[config.mk]
export PLATFORM = asap7
export DESIGN_NAME = display_arbiter
export DESIGN_NICKNAME = d
export VERILOG_FILES = /design/src/rtl/display_arbiter.sv
export SDC_FILE = /design/constraint.sdc
export NUM_CORES = 1
export LEC_CHECK = 0
export BUFFER_PORTS_ARGS = -buffer_cell BUFx2_ASAP7_75t_R
export CAP_MARGIN = 20
export CORE_AREA = 1 1 16.4 12.8
export CORNER = TC
export DETAILED_ROUTE_END_ITERATION = 8
export DIE_AREA = 0 0 17.4 13.8
export GPL_ROUTABILITY_DRIVEN = 0
export HOLD_SLACK_MARGIN = 3.0
export PLACE_DENSITY_LB_ADDON = 0.2
export SETUP_SLACK_MARGIN = 10.0
export SLEW_MARGIN = 20
export SYNTH_ARGS = -nofsm -noshare
export SYNTH_HDL_FRONTEND = slang
export SYNTH_SLANG_ARGS = --single-unit
[constraint.sdc]
# times in ps, capacitances in fF
create_clock -name clk -period 637 [get_ports clk]
set_input_delay 63.7 -clock clk [delete_from_list [all_inputs] [get_ports clk]]
set_output_delay 63.7 -clock clk [all_outputs]
set_load 1 [all_outputs]
[src/rtl/display_arbiter.sv]
// display_arbiter: shares the six-digit seven-segment bus between the CPU PIOs
// (default owner) and a hardware requester (alarm/timer). Ownership changes are
// separated by blank gaps, and a granted HW source keeps the display for at
// least HOLD_CYCLES cycles.
//
// Optional feature: define DISPLAY_ARB_BLINK_EN to blink the HW digits with a
// BLINK_HALF half-period while HW owns the display. Without it, HW digits are
// shown steadily and no blink counter exists.
//
// Ports:
//   clk        - system clock
//   reset_n    - asynchronous active-low reset
//   cpu_digits - CPU digit bus, digit 0 in bits [3:0]
//   cpu_lock   - 1 blocks a new HW takeover (never preempts an active grant)
//   hw_req     - level request from the HW source
//   hw_digits  - HW digit bus, same packing as cpu_digits
//   hw_grant   - 1 while HW owns the display
//   owner      - 0 = CPU or gap, 1 = HW active
//   digits_out - registered bus to the display drivers
module display_arbiter #(
  parameter int unsigned DIGITS      = 6,
  parameter int unsigned HOLD_CYCLES = 50_000_000,
  parameter int unsigned GAP_CYCLES  = 2,
  parameter logic [3:0]  BLANK_CODE  = 4'hF,
  parameter int unsigned BLINK_HALF  = 25_000_000
) (
  input  logic                  clk,
  input  logic                  reset_n,
  input  logic [DIGITS*4-1:0]   cpu_digits,
  input  logic                  cpu_lock,
  input  logic                  hw_req,
  input  logic [DIGITS*4-1:0]   hw_digits,
  output logic                  hw_grant,
  output logic                  owner,
  output logic [DIGITS*4-1:0]   digits_out
);

  localparam int unsigned BUS_W   = DIGITS * 4;
  localparam int unsigned MAX_HG  = (HOLD_CYCLES > GAP_CYCLES) ? HOLD_CYCLES : GAP_CYCLES;
  localparam int unsigned MAX_CNT = (MAX_HG > BLINK_HALF) ? MAX_HG : BLINK_HALF;
  localparam int unsigned CNT_W   = $clog2(MAX_CNT + 1);

  localparam logic [CNT_W-1:0] GAP_M1  = CNT_W'(GAP_CYCLES - 1);
  localparam logic [CNT_W-1:0] HOLD_M1 = CNT_W'(HOLD_CYCLES - 1);
  localparam logic [BUS_W-1:0] BLANK   = {DIGITS{BLANK_CODE}};

  localparam logic [1:0] ST_CPU_OWN    = 2'd0;
  localparam logic [1:0] ST_GAP_TO_HW  = 2'd1;
  localparam logic [1:0] ST_HW_ACTIVE  = 2'd2;
  localparam logic [1:0] ST_GAP_TO_CPU = 2'd3;

  logic [1:0]       state_q,    state_d;
  logic [CNT_W-1:0] gap_cnt_q,  gap_cnt_d;
  logic [CNT_W-1:0] hold_cnt_q, hold_cnt_d;
  logic             grant_q,    grant_d;
  logic             owner_q,    owner_d;
  logic [BUS_W-1:0] digits_q,   digits_d;

`ifdef DISPLAY_ARB_BLINK_EN
  localparam logic [CNT_W-1:0] BLINK_M1 = CNT_W'(BLINK_HALF - 1);
  logic [CNT_W-1:0] blink_cnt_q, blink_cnt_d;
  logic             blink_vis_q, blink_vis_d;
`endif

  // Next-state, counter and output-bus selection.
  always_comb begin
    state_d    = state_q;
    gap_cnt_d  = gap_cnt_q;
    hold_cnt_d = hold_cnt_q;
    grant_d    = grant_q;
    owner_d    = owner_q;
    digits_d   = digits_q;
`ifdef DISPLAY_ARB_BLINK_EN
    blink_cnt_d = blink_cnt_q;
    blink_vis_d = blink_vis_q;
`endif
    case (state_q)
      ST_CPU_OWN: begin
        digits_d = cpu_digits;
        if (hw_req && !cpu_lock) begin
          state_d   = ST_GAP_TO_HW;
          gap_cnt_d = GAP_M1;
        end
      end
      ST_GAP_TO_HW: begin
        digits_d = BLANK;
        // A request withdrawn during the gap is dropped, not deferred.
        if (!hw_req) begin
          state_d   = ST_GAP_TO_CPU;
          gap_cnt_d = GAP_M1;
        end else if (gap_cnt_q == '0) begin
          state_d    = ST_HW_ACTIVE;
          grant_d    = 1'b1;
          owner_d    = 1'b1;
          hold_cnt_d = HOLD_M1;
`ifdef DISPLAY_ARB_BLINK_EN
          blink_cnt_d = BLINK_M1;
          blink_vis_d = 1'b1;
`endif
        end else begin
          gap_cnt_d = gap_cnt_q - CNT_W'(1);
        end
      end
      ST_HW_ACTIVE: begin
`ifdef DISPLAY_ARB_BLINK_EN
        digits_d = blink_vis_q ? hw_digits : BLANK;
        if (blink_cnt_q == '0) begin
          blink_cnt_d = BLINK_M1;
          blink_vis_d = ~blink_vis_q;
        end else begin
          blink_cnt_d = blink_cnt_q - CNT_W'(1);
        end
`else
        digits_d = hw_digits;
`endif
        hold_cnt_d = (hold_cnt_q == '0) ? '0 : hold_cnt_q - CNT_W'(1);
        if ((hold_cnt_q == '0) && !hw_req) begin
          state_d   = ST_GAP_TO_CPU;
          gap_cnt_d = GAP_M1;
          grant_d   = 1'b0;
          owner_d   = 1'b0;
        end
      end
      ST_GAP_TO_CPU: begin
        digits_d = BLANK;
        if (gap_cnt_q == '0) begin
          state_d = ST_CPU_OWN;
        end else begin
          gap_cnt_d = gap_cnt_q - CNT_W'(1);
        end
      end
      default: begin
        state_d  = ST_CPU_OWN;
        digits_d = BLANK;
        grant_d  = 1'b0;
        owner_d  = 1'b0;
      end
    endcase
  end

  // State and output registers; reset returns straight to CPU ownership.
  always_ff @(posedge clk or negedge reset_n) begin
    if (!reset_n) begin
      state_q    <= ST_CPU_OWN;
      gap_cnt_q  <= '0;
      hold_cnt_q <= '0;
      grant_q    <= 1'b0;
      owner_q    <= 1'b0;
      digits_q   <= BLANK;
`ifdef DISPLAY_ARB_BLINK_EN
      blink_cnt_q <= '0;
      blink_vis_q <= 1'b0;
`endif
    end else begin
      state_q    <= state_d;
      gap_cnt_q  <= gap_cnt_d;
      hold_cnt_q <= hold_cnt_d;
      grant_q    <= grant_d;
      owner_q    <= owner_d;
      digits_q   <= digits_d;
`ifdef DISPLAY_ARB_BLINK_EN
      blink_cnt_q <= blink_cnt_d;
      blink_vis_q <= blink_vis_d;
`endif
    end
  end

  assign hw_grant   = grant_q;
  assign owner      = owner_q;
  assign digits_out = digits_q;

endmodule

==> out/metrics.cfg, run 1 <==
[worst_setup_path]
end_kind = flip-flop
worstSetupStartpointType = flip-flop
worstReg2RegStart = state_q[0]$_DFFE_PN0P_
slowest_delay_ps = 145
crit_slowest_cell = DFFASRHQNx1_ASAP7_75t_R
critical_path.startpoint = state_q[0]$_DFFE_PN0P_
crit_fanout = 32
arr_time_crit_path_ps = 460
timing_worst_setup_path_type = flip-flop to flip-flop
cp_top_family = compound AO/OA/AOI/OAI gates
worstRegToRegCells = 4
crit_required_ps = 697
critical_path.n_buffers_inverters = 0
cp_cell_sequence = AO21x1 -> AO31x2 -> OAI21x1 -> OA21x2
cp_num_cells = 4

[route]
vias_per_cell = 6.89
routed-via-count = 5226
m3RoutedLength_um = 606
detail_route.drc_violations = 0
antenna_left = 0
m2Wirelength_um = 593
drc_marker_count_from_the_first_detailed_route_iteration = 96
totalWireLength_um = 1410
drt_pre_antenna_iters = 4
routed-wl-m4_um = 190
routed_wire_length_per_instance_um = 1.86

[grt]
gr-total-overflow = 0
grt_usage_pct = 7.19
grt_max_degree = 53
first_global_vias = 4722
grt_first_pass_wirelength_um = 2270

[clock_network]
cts_htree_levels = 3
cts-hold-fix-buffers = 0
clock_insertion_delay_at_the_later_pin_of_the_skew_report_ps = 65
tritoncts_num_sinks = 79
clockRootBuffer = BUFx4_ASAP7_75t_R
clk_pin_slew_worst_setup_hold_paths_ps = 26
cts_inserted_buffers = 9
cts-resized-gates = 0
tritoncts = done
clk_path_buf_depth = 2
cts_setup_buffers = 0

[power_and_ir_drop]
pwr-share-comb_pct = 51.2
sw_frac_of_total_pct = 44.8
clkPwrFrac_pct = 13.8
seq_power_share_pct = 35.0
p_leak_uw = 0.0606
net-switching-power_uw = 296
ir_worst_vdd_mv = 3.70
p_per_area_nw_per_um2 = 8110
cell_internal_pwr_uw = 364

[layout]
filler_cell_count = 945
post_route_cells_drive_above_1_share_pct = 25.4
layout-area-overhead-vs-synth_pct = 16.1
diodes = 0
final_net_count = 720

[floorplanning]
floorplan.die_area_um2 = 240
initial_standard_cell_utilization_of_the_core_pct = 39.4
core_area_um2 = 178
rows = 43
floorplan.die.height_um = 13.8
io_pins = 78
die_x_um = 17.4

[timing]
clock_skew_ps = 4.37
timing.final.crit_share_pct = 62.8
final_worst_slack_ps = 237
f_max_ghz = 2.50
max_slew.worst_pin.slew_ps = 204
setup_violations = 0
final_period_minus_worst_setup_slack_ps = 400
hold_viol = 0
fin_tns_setup_ps = 0
worst_max_slew_margin_expressed_relative_to_the_limit_pct = 36.3
slew_violations = 0
setup_repair_after_global_routing_missed_its_margin = false

[placement]
detailedPlacementHpwl_um = 1010
port_buffers = 77
post-place-ws_ps = 244

[flow_run]
cap_violations = 0

[status]
status = finished, final reports clean

[synth]
yosys.area.top_type_share_pct = 42.7
synth.lib_cells_used.distinct = 35
yosys-top-cells-area = DFFASRHQNx1_ASAP7_75t_R 43%, INVx1_ASAP7_75t_R 6.7%, OA211x2_ASAP7_75t_R 5.2%, NAND2x1_ASAP7_75t_R 5.0%, AO21x1_ASAP7_75t_R 4.2%
synthArstFlopShare_pct = 100
synth-seq-cells = 79
yosysTopAreaCell = DFFASRHQNx1_ASAP7_75t_R
yosysWarningCount = 1
post_synth.cell_area_avg_um2 = 0.134
summed_instance_area_of_the_synthesized_netlist_um2 = 70.2
dominant_register_cell_in_the_synthesized_netlist = DFFASRHQNx1_ASAP7_75t_R
syn-instance-count = 525
synth_seq_area_share_pct = 42.7

[min_path]
tightest_hold_check_type = input pin to async pin

-- Yosys cell counts (2+ instances only) --
cell / number
AND2x2_ASAP7_75t_R: 20
AND3x1_ASAP7_75t_R: 32
AND4x1_ASAP7_75t_R: 25
AND5x1_ASAP7_75t_R: 11
AO21x1_ASAP7_75t_R: 34
AO22x1_ASAP7_75t_R: 7
AO22x2_ASAP7_75t_R: 2
AO31x2_ASAP7_75t_R: 3
AO32x1_ASAP7_75t_R: 3
AOI211x1_ASAP7_75t_R: 5
AOI21x1_ASAP7_75t_R: 19
AOI22x1_ASAP7_75t_R: 8
BUFx2_ASAP7_75t_R: 19
BUFx3_ASAP7_75t_R: 4
BUFx6f_ASAP7_75t_R: 3
DFFASRHQNx1_ASAP7_75t_R: 79
INVx1_ASAP7_75t_R: 108
NAND2x1_ASAP7_75t_R: 40
NAND3x1_ASAP7_75t_R: 7
NOR2x1_ASAP7_75t_R: 13
OA211x2_ASAP7_75t_R: 31
OA21x2_ASAP7_75t_R: 11
OAI21x1_ASAP7_75t_R: 18
OAI22x1_ASAP7_75t_R: 3
OR2x2_ASAP7_75t_R: 2
OR3x1_ASAP7_75t_R: 9
-- placed cells by master, fill, tap and decap left out, types with 2 or more instances in the layout --
cell	count
OA21x2_ASAP7_75t_R	11
NAND2x1_ASAP7_75t_R	40
NAND3x1_ASAP7_75t_R	7
NOR2x1_ASAP7_75t_R	13
OA211x2_ASAP7_75t_R	31
AO22x1_ASAP7_75t_R	7
OAI21x1_ASAP7_75t_R	18
AND2x2_ASAP7_75t_R	20
AO22x2_ASAP7_75t_R	2
BUFx2_ASAP7_75t_R	76
AND3x1_ASAP7_75t_R	32
INVx3_ASAP7_75t_R	3
OAI22x1_ASAP7_75t_R	3
DFFASRHQNx1_ASAP7_75t_R	79
INVx1_ASAP7_75t_R	108
AO31x2_ASAP7_75t_R	3
INVx5_ASAP7_75t_R	2
BUFx3_ASAP7_75t_R	4
AND5x1_ASAP7_75t_R	11
OR2x2_ASAP7_75t_R	2
BUFx4_ASAP7_75t_R	9
AO21x1_ASAP7_75t_R	34
OR3x1_ASAP7_75t_R	9
AOI22x1_ASAP7_75t_R	8
AOI211x1_ASAP7_75t_R	5
AO32x1_ASAP7_75t_R	3
AOI21x1_ASAP7_75t_R	19
TIEHIx1_ASAP7_75t_R	79
AND4x1_ASAP7_75t_R	25
-- logic make-up (layout without fill, tap and decap cells) --
kind of cell | Yosys count | in the layout | synth area share (%)
other | 1 | 79 | 0.0623
AOI/OAI and AO/OA | 148 | 148 | 24.9
DFF | 79 | 79 | 42.7
buffers and inverters | 134 | 204 | 9.83
xor gates and xnor gates | 1 | 1 | 0.229
and+or+nand+nor | 162 | 162 | 22.3
-- power by group through the flow --
stage / combinational, uW / sequential [uW] / clock (uW)
floorplan: 308 / 219 / 0
global placement: 333 / 234 / 0
detailed placement: 337 / 234 / 0
CTS: 338 / 231 / 93.8
global route: 356 / 234 / 98.0
finish: 338 / 231 / 91.3
-- cell type report --
class,count,area (um2),share of cell area (%)
Tap cell,86,2.51,3.08
Multi-Input combinational cell,311,33.3,40.9
Clock buffer,10,1.09,1.34
Sequential cell,79,29.9,36.8
Timing Repair Buffer,80,5.89,7.23
Clock inverter,6,0.539,0.662
Tie cell,79,3.46,4.24
Inverter,108,4.72,5.80
-- metrics by stage --
stage / power (uW) / instances / hold slack, ps / util, % / instance area [um2]
after CTS: 662 / 759 / 13.2 / 45.8 / 81.5
after detailed placement: 571 / 743 / 55.2 / 44.8 / 79.8
after global placement: 567 / 743 / 56.2 / 44.8 / 79.8
final: 660 / 759 / 15.8 / 45.8 / 81.5
after global routing: 688 / 759 / 12.9 / 45.8 / 81.5
after floorplan: 527 / 603 / 37.0 / - / 73.6
-- routing by layer --
layer	part of all wire (%)	global-route usage, %	vias to the layer above
M2	42	17.3	2901
M5	1.4	1.53	0
M4	13	4.74	22
M6	0	0	0
M3	43	12.2	296
M7	0	0	-
M1	-	-	2007
-- worst paths after layout --
kind	to	slack, ps
setup / recovery	gap_cnt_q[1]$_DFFE_PN0P_	237
hold reg to reg	hold_cnt_q[12]$_DFFE_PN0P_	55
max in group asynchronous	digits_out[3]$_DFF_PN1_	461
hold / removal	hold_cnt_q[0]$_DFFE_PN0P_	16
min in group clk	digits_out[11]$_DFF_PN1_	32
setup reg to reg	gap_cnt_q[1]$_DFFE_PN0P_	237
-- worst register-to-register path, stage delays in order, from the launching register on --
cell and delay (ps):
DFFASRHQNx1_ASAP7_75t_R 145, AO21x1_ASAP7_75t_R 118, AO31x2_ASAP7_75t_R 86, OAI21x1_ASAP7_75t_R 16, OA21x2_ASAP7_75t_R 30
-- state kept, by name (all words and copies together), names as in the netlist --
| register | count |
|---|---|
| owner | 1 |
| digits_out | 24 |
| state_q | 2 |
| gap_cnt_q | 26 |
| hold_cnt_q | 26 |
No activity file was read; power rests on OpenSTA's default activity.
==> run 2: changes to the inputs <==
Settings changed: ABC_AREA from default to 1, CORE_AREA 1 1 16.4 12.8 to 1 1 16.3 12.7, DIE_AREA 0 0 17.4 13.8 to 0 0 17.3 13.7.
Clock period 637 ps to 400 ps, I/O delays scaled along.
==> out/metrics.cfg, run 2 <==
[grt]
grt_usage_pct = 7.57
gr-total-overflow = 0
grt_first_pass_wirelength_um = 2350
first_global_vias = 4838
grt_max_degree = 50

[worst_setup_path]
worstRegToRegCells = 9
end_kind = flip-flop
cp_num_cells = 9
slowest_delay_ps = 83
critical_path_s_most_frequent_cell = OAI21x1_ASAP7_75t_R
worstSetupStartpointType = flip-flop
critical_path.n_buffers_inverters = 2
crit_required_ps = 446
r2r_slack_ps = 40
worstReg2RegStart = hold_cnt_q[6]$_DFFE_PN0P_
arr_time_crit_path_ps = 406
cp_cell_sequence = NAND2x2 -> INVx1 -> NAND3x2 -> NOR2x2 -> NAND2x1 -> OAI21x1 -> INVx2 -> OAI21x1 -> OAI21x1
crit_fanout = 10
timing_worst_setup_path_type = flip-flop to flip-flop
crit_slowest_cell = DFFASRHQNx1_ASAP7_75t_R
cp_top_family = simple AND/OR/NAND/NOR gates
rr_endpoint = hold_cnt_q[18]$_DFFE_PN0P_

[route]
routed-wl-m4_um = 191
antenna_left = 0
dr.max_layer_used = M5
drc_marker_count_from_the_first_detailed_route_iteration = 112
drt_pre_antenna_iters = 4
detail_route.drc_violations = 0
totalWireLength_um = 1430
routed_wire_length_per_instance_um = 1.84
routed-via-count = 4974
m2Wirelength_um = 594
m3RoutedLength_um = 620
vias_per_cell = 6.42

[synth]
synth-seq-cells = 79
yosysWarningCount = 1
syn-instance-count = 473
yosysTopAreaCell = DFFASRHQNx1_ASAP7_75t_R
synth.lib_cells_used.distinct = 31
post-synth-top-count-cell = DFFASRHQNx1_ASAP7_75t_R
synth.top_cells.by_count = 79 x DFFASRHQNx1_ASAP7_75t_R, 69 x INVx1_ASAP7_75t_R, 46 x NAND2x1_ASAP7_75t_R, 37 x OAI21x1_ASAP7_75t_R
dominant_register_cell_in_the_synthesized_netlist = DFFASRHQNx1_ASAP7_75t_R
yosys.area.top_type_share_pct = 43.4
post_synth.cell_area_avg_um2 = 0.146
synth_seq_area_share_pct = 43.4
synthArstFlopShare_pct = 100
yosys-top-cells-area = DFFASRHQNx1_ASAP7_75t_R 43%, OAI21x1_ASAP7_75t_R 6.2%, NAND2x1_ASAP7_75t_R 5.8%, XOR2x2_ASAP7_75t_R 5.1%, OA22x2_ASAP7_75t_R 5.1%
summed_instance_area_of_the_synthesized_netlist_um2 = 69.1

[power_and_ir_drop]
p_per_area_nw_per_um2 = 15300
p_leak_uw = 0.0607
ir_worst_vdd_mv = 4.82

[layout]
filler_cell_count = 899
multi_input_area_um2 = 34.6
final_net_count = 737
diodes = 0
area.sequential_um2 = 29.9
finish.utilization_pct = 48.5
post_route_cells_drive_above_1_share_pct = 35.7
final_common_cell = BUFx2_ASAP7_75t_R
layout-area-overhead-vs-synth_pct = 24.1
final_cell_mix = 125 x BUFx2_ASAP7_75t_R, 79 x DFFASRHQNx1_ASAP7_75t_R, 79 x TIEHIx1_ASAP7_75t_R

[floorplanning]
die_x_um = 17.3
io_pins = 78
floorplan.die_area_um2 = 237
initial_standard_cell_utilization_of_the_core_pct = 39.1
core_area_um2 = 177
rows = 43
floorplan.die.height_um = 13.7

[timing]
timing.final.crit_share_pct = 90.1
final_period_minus_worst_setup_slack_ps = 360
setup_repair_after_global_routing_missed_its_margin = false
hold_viol = 0
setup_violations = 0
max_slew.worst_pin.slew_ps = 210
clock_skew_ps = 4.71
worst_max_slew_margin_expressed_relative_to_the_limit_pct = 34.3
slew_violations = 0
f_max_ghz = 2.77
fin_tns_setup_ps = 0

[clock_network]
cts-hold-fix-buffers = 49
cts_htree_levels = 3
clk_path_buf_depth = 2
cts-resized-gates = 0
clockRootBuffer = BUFx4_ASAP7_75t_R
tritoncts_num_sinks = 79
cts_inserted_buffers = 9
cts_setup_buffers = 0
clock_insertion_delay_at_the_later_pin_of_the_skew_report_ps = 65
tritoncts = done
clk_pin_slew_worst_setup_hold_paths_ps = 26

[min_path]
tightest_hold_check_type = input pin to async pin

[placement]
port_buffers = 77
detailedPlacementHpwl_um = 1050

[flow_run]
cap_violations = 0

[status]
status = finished, final reports clean

[run 2: layout make-up]
cell class | instances | area share [%]
inverter | 72 | 3.73
clock inverter | 6 | 0.885
timing repair buffer | 137 | 12.0
sequential | 79 | 34.9
tie | 79 | 4.03
multi-input combinational | 307 | 40.4
clock buffer | 9 | 1.07
tap | 86 | 2.93
[run 2: worst max path at each step]
stage	startpoint	endpoint
after floorplan	hold_cnt_q[0]$_DFFE_PN0P_	gap_cnt_q[7]$_DFFE_PN0P_
after global placement	hold_cnt_q[0]$_DFFE_PN0P_	hold_cnt_q[18]$_DFFE_PN0P_
after detailed placement	hold_cnt_q[0]$_DFFE_PN0P_	hold_cnt_q[18]$_DFFE_PN0P_
after CTS	hold_cnt_q[6]$_DFFE_PN0P_	hold_cnt_q[18]$_DFFE_PN0P_
after global routing	hold_cnt_q[6]$_DFFE_PN0P_	hold_cnt_q[18]$_DFFE_PN0P_
final	hold_cnt_q[6]$_DFFE_PN0P_	hold_cnt_q[18]$_DFFE_PN0P_
[run 2: per-stage QoR]
stage	hold slack (ps)	power (uW)	area [um2]	instances	setup WS, ps
after floorplan	13.3	1030	72.5	551	82.5
after global placement	57.2	1140	80.5	711	48.4
after detailed placement	57.8	1150	80.5	711	39.7
after CTS	9.06	1320	85.7	775	39.8
after global routing	6.54	1370	85.7	775	25.0
final	10.5	1310	85.7	775	39.5
[run 2: report_power, final]
part	internal (uW)	total, uW	leakage [uW]	switching (uW)
Clock	48.9	138	0.00173	88.7
Sequential	331	413	0.0134	82.4
Combinational	341	759	0.0456	418
Total	721	1310	0.0607	589
[run 2: kinds of logic (layout without fill, tap and decap cells)]
logic type | Yosys count | in the layout | share of synthesized area (%)
buffers and inverters | 86 | 224 | 6.40
DFF | 79 | 79 | 43.4
and+or+nand+nor | 149 | 149 | 22.2
AOI/OAI and AO/OA | 132 | 132 | 21.9
xor gates and xnor gates | 26 | 26 | 6.04
other | 1 | 79 | 0.0633
[run 2: metal layers]
layer | up-vias | global-route usage [%]
M3 | 273 | 13.1
M5 | 0 | 1.46
M4 | 25 | 4.83
M7 | - | 0
M2 | 2782 | 18.2
M6 | 0 | 0
M1 | 1894 | -
[run 2: worst register-to-register path: stages (launching register included)]
cell,delay (ps)
DFFASRHQNx1_ASAP7_75t_R,83
NAND2x2_ASAP7_75t_R,30
INVx1_ASAP7_75t_R,20
NAND3x2_ASAP7_75t_R,34
NOR2x2_ASAP7_75t_R,26
NAND2x1_ASAP7_75t_R,29
OAI21x1_ASAP7_75t_R,46
INVx2_ASAP7_75t_R,41
OAI21x1_ASAP7_75t_R,21
OAI21x1_ASAP7_75t_R,11
==> run 3: changes to the inputs <==
Settings changed: ABC_AREA 1 to default, CORE_AREA 1 1 16.3 12.7 to 1 1 16.4 12.8, DIE_AREA 0 0 17.3 13.7 to 0 0 17.4 13.8.
==> out/metrics.cfg, run 3 (synthesized netlist as in run 1, its figures left out) <==
[worst_setup_path]
crit_required_ps = 460
crit_fanout = 19
critical_path.n_buffers_inverters = 1
crit_slowest_cell = DFFASRHQNx1_ASAP7_75t_R
cp_cell_sequence = AND5x2 -> AND4x2 -> BUFx3 -> AOI21x1 -> AND5x1 -> OR3x1
end_kind = flip-flop
arr_time_crit_path_ps = 436
timing_worst_setup_path_type = flip-flop to flip-flop
slowest_delay_ps = 85
cp_top_family = simple AND/OR/NAND/NOR gates
worstSetupStartpointType = flip-flop

[timing]
setup_repair_after_global_routing_missed_its_margin = false
hold_viol = 0
final_period_minus_worst_setup_slack_ps = 376
worst_max_slew_margin_expressed_relative_to_the_limit_pct = 33.0
setup_violations = 0
clock_skew_ps = 4.24
max_slew.worst_pin.slew_ps = 215
final_worst_slack_ps = 24.0
timing.final.crit_share_pct = 94.0
fin_tns_setup_ps = 0
f_max_ghz = 2.66
slew_violations = 0

[power_and_ir_drop]
p_per_area_nw_per_um2 = 12800
p_leak_uw = 0.0637
clkPwrFrac_pct = 14.2
net-switching-power_uw = 480
overall_power_consumption_uw = 1070
sw_frac_of_total_pct = 44.7
ir_worst_vdd_mv = 7.08
pwr-share-comb_pct = 52.4
seq_power_share_pct = 33.3
cell_internal_pwr_uw = 594

[placement]
detailedPlacementHpwl_um = 1040
placedCellCount = 750
port_buffers = 77
post-place-ws_ps = 31.5

[layout]
area.sequential_um2 = 29.9
final_net_count = 745
final_instance_count_without_filler_cells = 784
final_common_cell = INVx1_ASAP7_75t_R
finish.utilization_pct = 47.2
diodes = 0
multi_input_area_um2 = 33.3
post_route_cells_drive_above_1_share_pct = 28.1
final_cell_mix = 108 x INVx1_ASAP7_75t_R, 94 x BUFx2_ASAP7_75t_R, 79 x DFFASRHQNx1_ASAP7_75t_R, 79 x TIEHIx1_ASAP7_75t_R, 40 x NAND2x1_ASAP7_75t_R
filler_cell_count = 920
layout-area-overhead-vs-synth_pct = 19.6

[grt]
gr-total-overflow = 0
first_global_vias = 4792
grt_usage_pct = 7.39
grt_max_degree = 57
grt_first_pass_wirelength_um = 2340

[clock_network]
cts_inserted_buffers = 9
cts-resized-gates = 0
clockRootBuffer = BUFx4_ASAP7_75t_R
cts_setup_buffers = 0
tritoncts_num_sinks = 79
clk_path_buf_depth = 2
clock_insertion_delay_at_the_later_pin_of_the_skew_report_ps = 65
cts_htree_levels = 3
tritoncts = done
clk_pin_slew_worst_setup_hold_paths_ps = 26

[status]
status = finished, final reports clean

[route]
vias_per_cell = 6.80
detail_route.drc_violations = 0
routed-via-count = 5335
totalWireLength_um = 1450
drc_marker_count_from_the_first_detailed_route_iteration = 141
drt_pre_antenna_iters = 4
routed_wire_length_per_instance_um = 1.85
antenna_left = 0

[floorplanning]
io_pins = 78
floorplan.die.height_um = 13.8
initial_standard_cell_utilization_of_the_core_pct = 39.4
core_area_um2 = 178
die_x_um = 17.4
rows = 43
floorplan.die_area_um2 = 240

[flow_run]
cap_violations = 0

[min_path]
tightest_hold_check_type = input pin to async pin

[run 3: cell types whose count changed in the layout (fill, tap and decap cells not counted), sizes merged, moves of 16 or more]
cell,delta
NAND2,-16
NOR2,-28
OA211,+31
OA22,-23
BUF,-31
XOR2,-22
OAI21,-19
INV,+35
AND3,+20
AND4,+19
[run 3: metrics by stage]
| stage | area (um2) | hold WS, ps |
|---|---|---|
| after CTS | 82.6 | 3.78 |
| after global placement | 80.5 | 57.0 |
| after global routing | 84.0 | 3.03 |
| final | 84.0 | 4.47 |
| after detailed placement | 80.5 | 56.1 |
| after floorplan | 73.6 | 13.3 |
[run 3: worst paths after layout]
check | startpoint | endpoint | slack [ps] | depth (start not counted)
worst max-delay path | hold_cnt_q[1]$_DFFE_PN0P_ | hold_cnt_q[20]$_DFFE_PN0P_ | 24 | 6
worst min-delay path | reset_n | hold_cnt_q[2]$_DFFE_PN0P_ | 4 | 1
worst max register to register | hold_cnt_q[1]$_DFFE_PN0P_ | hold_cnt_q[20]$_DFFE_PN0P_ | 24 | 6
worst min register to register | hold_cnt_q[12]$_DFFE_PN0P_ | hold_cnt_q[12]$_DFFE_PN0P_ | 56 | 1
max in group asynchronous | reset_n | gap_cnt_q[21]$_DFFE_PN0P_ | 269 | 2
min in group clk | hw_digits[11] | digits_out[11]$_DFF_PN1_ | 8 | 4
[run 3: what timing repair did]
action | 4_1_cts | 5_1_grt
endpoints found under the setup margin | 0 | 0
hold buffers | 0 | 18
hold endpoints to repair | 0 | 11
[run 3: area by class of cell]
cell class / count / area share, %
well taps: 86 / 2.99
tie cells: 79 / 4.12
flip-flops and latches: 79 / 35.7
multi-input cells: 311 / 39.7
inverters: 108 / 5.63
repair buffers: 105 / 9.38
clock buffers: 10 / 1.34
clock inverters: 6 / 1.22
[run 3: power groups by stage]
stage                     clock network, uW  registers (uW)  logic (uW)
after detailed placement                  0             364         554
after global routing                    164             364         595
after CTS                               157             358         555
final                                   153             358         563
after floorplan                           0             349         491
after global placement                    0             363         549
[run 3: routing by layer]
metal / wire, um / GRT usage (%) / vias up
M7: 0 / 0 / -
M6: 0 / 0 / 0
M5: 24 / 1.52 / 0
M4: 198 / 4.64 / 30
M3: 621 / 12.2 / 316
M2: 609 / 18.5 / 2932
M1: - / - / 2057
[run 3: worst register-to-register path: stages, from the launching register on]
cell                     delay (ps)
DFFASRHQNx1_ASAP7_75t_R          85
AND5x2_ASAP7_75t_R               59
AND4x2_ASAP7_75t_R               55
BUFx3_ASAP7_75t_R                34
AOI21x1_ASAP7_75t_R              55
AND5x1_ASAP7_75t_R               54
OR3x1_ASAP7_75t_R                29
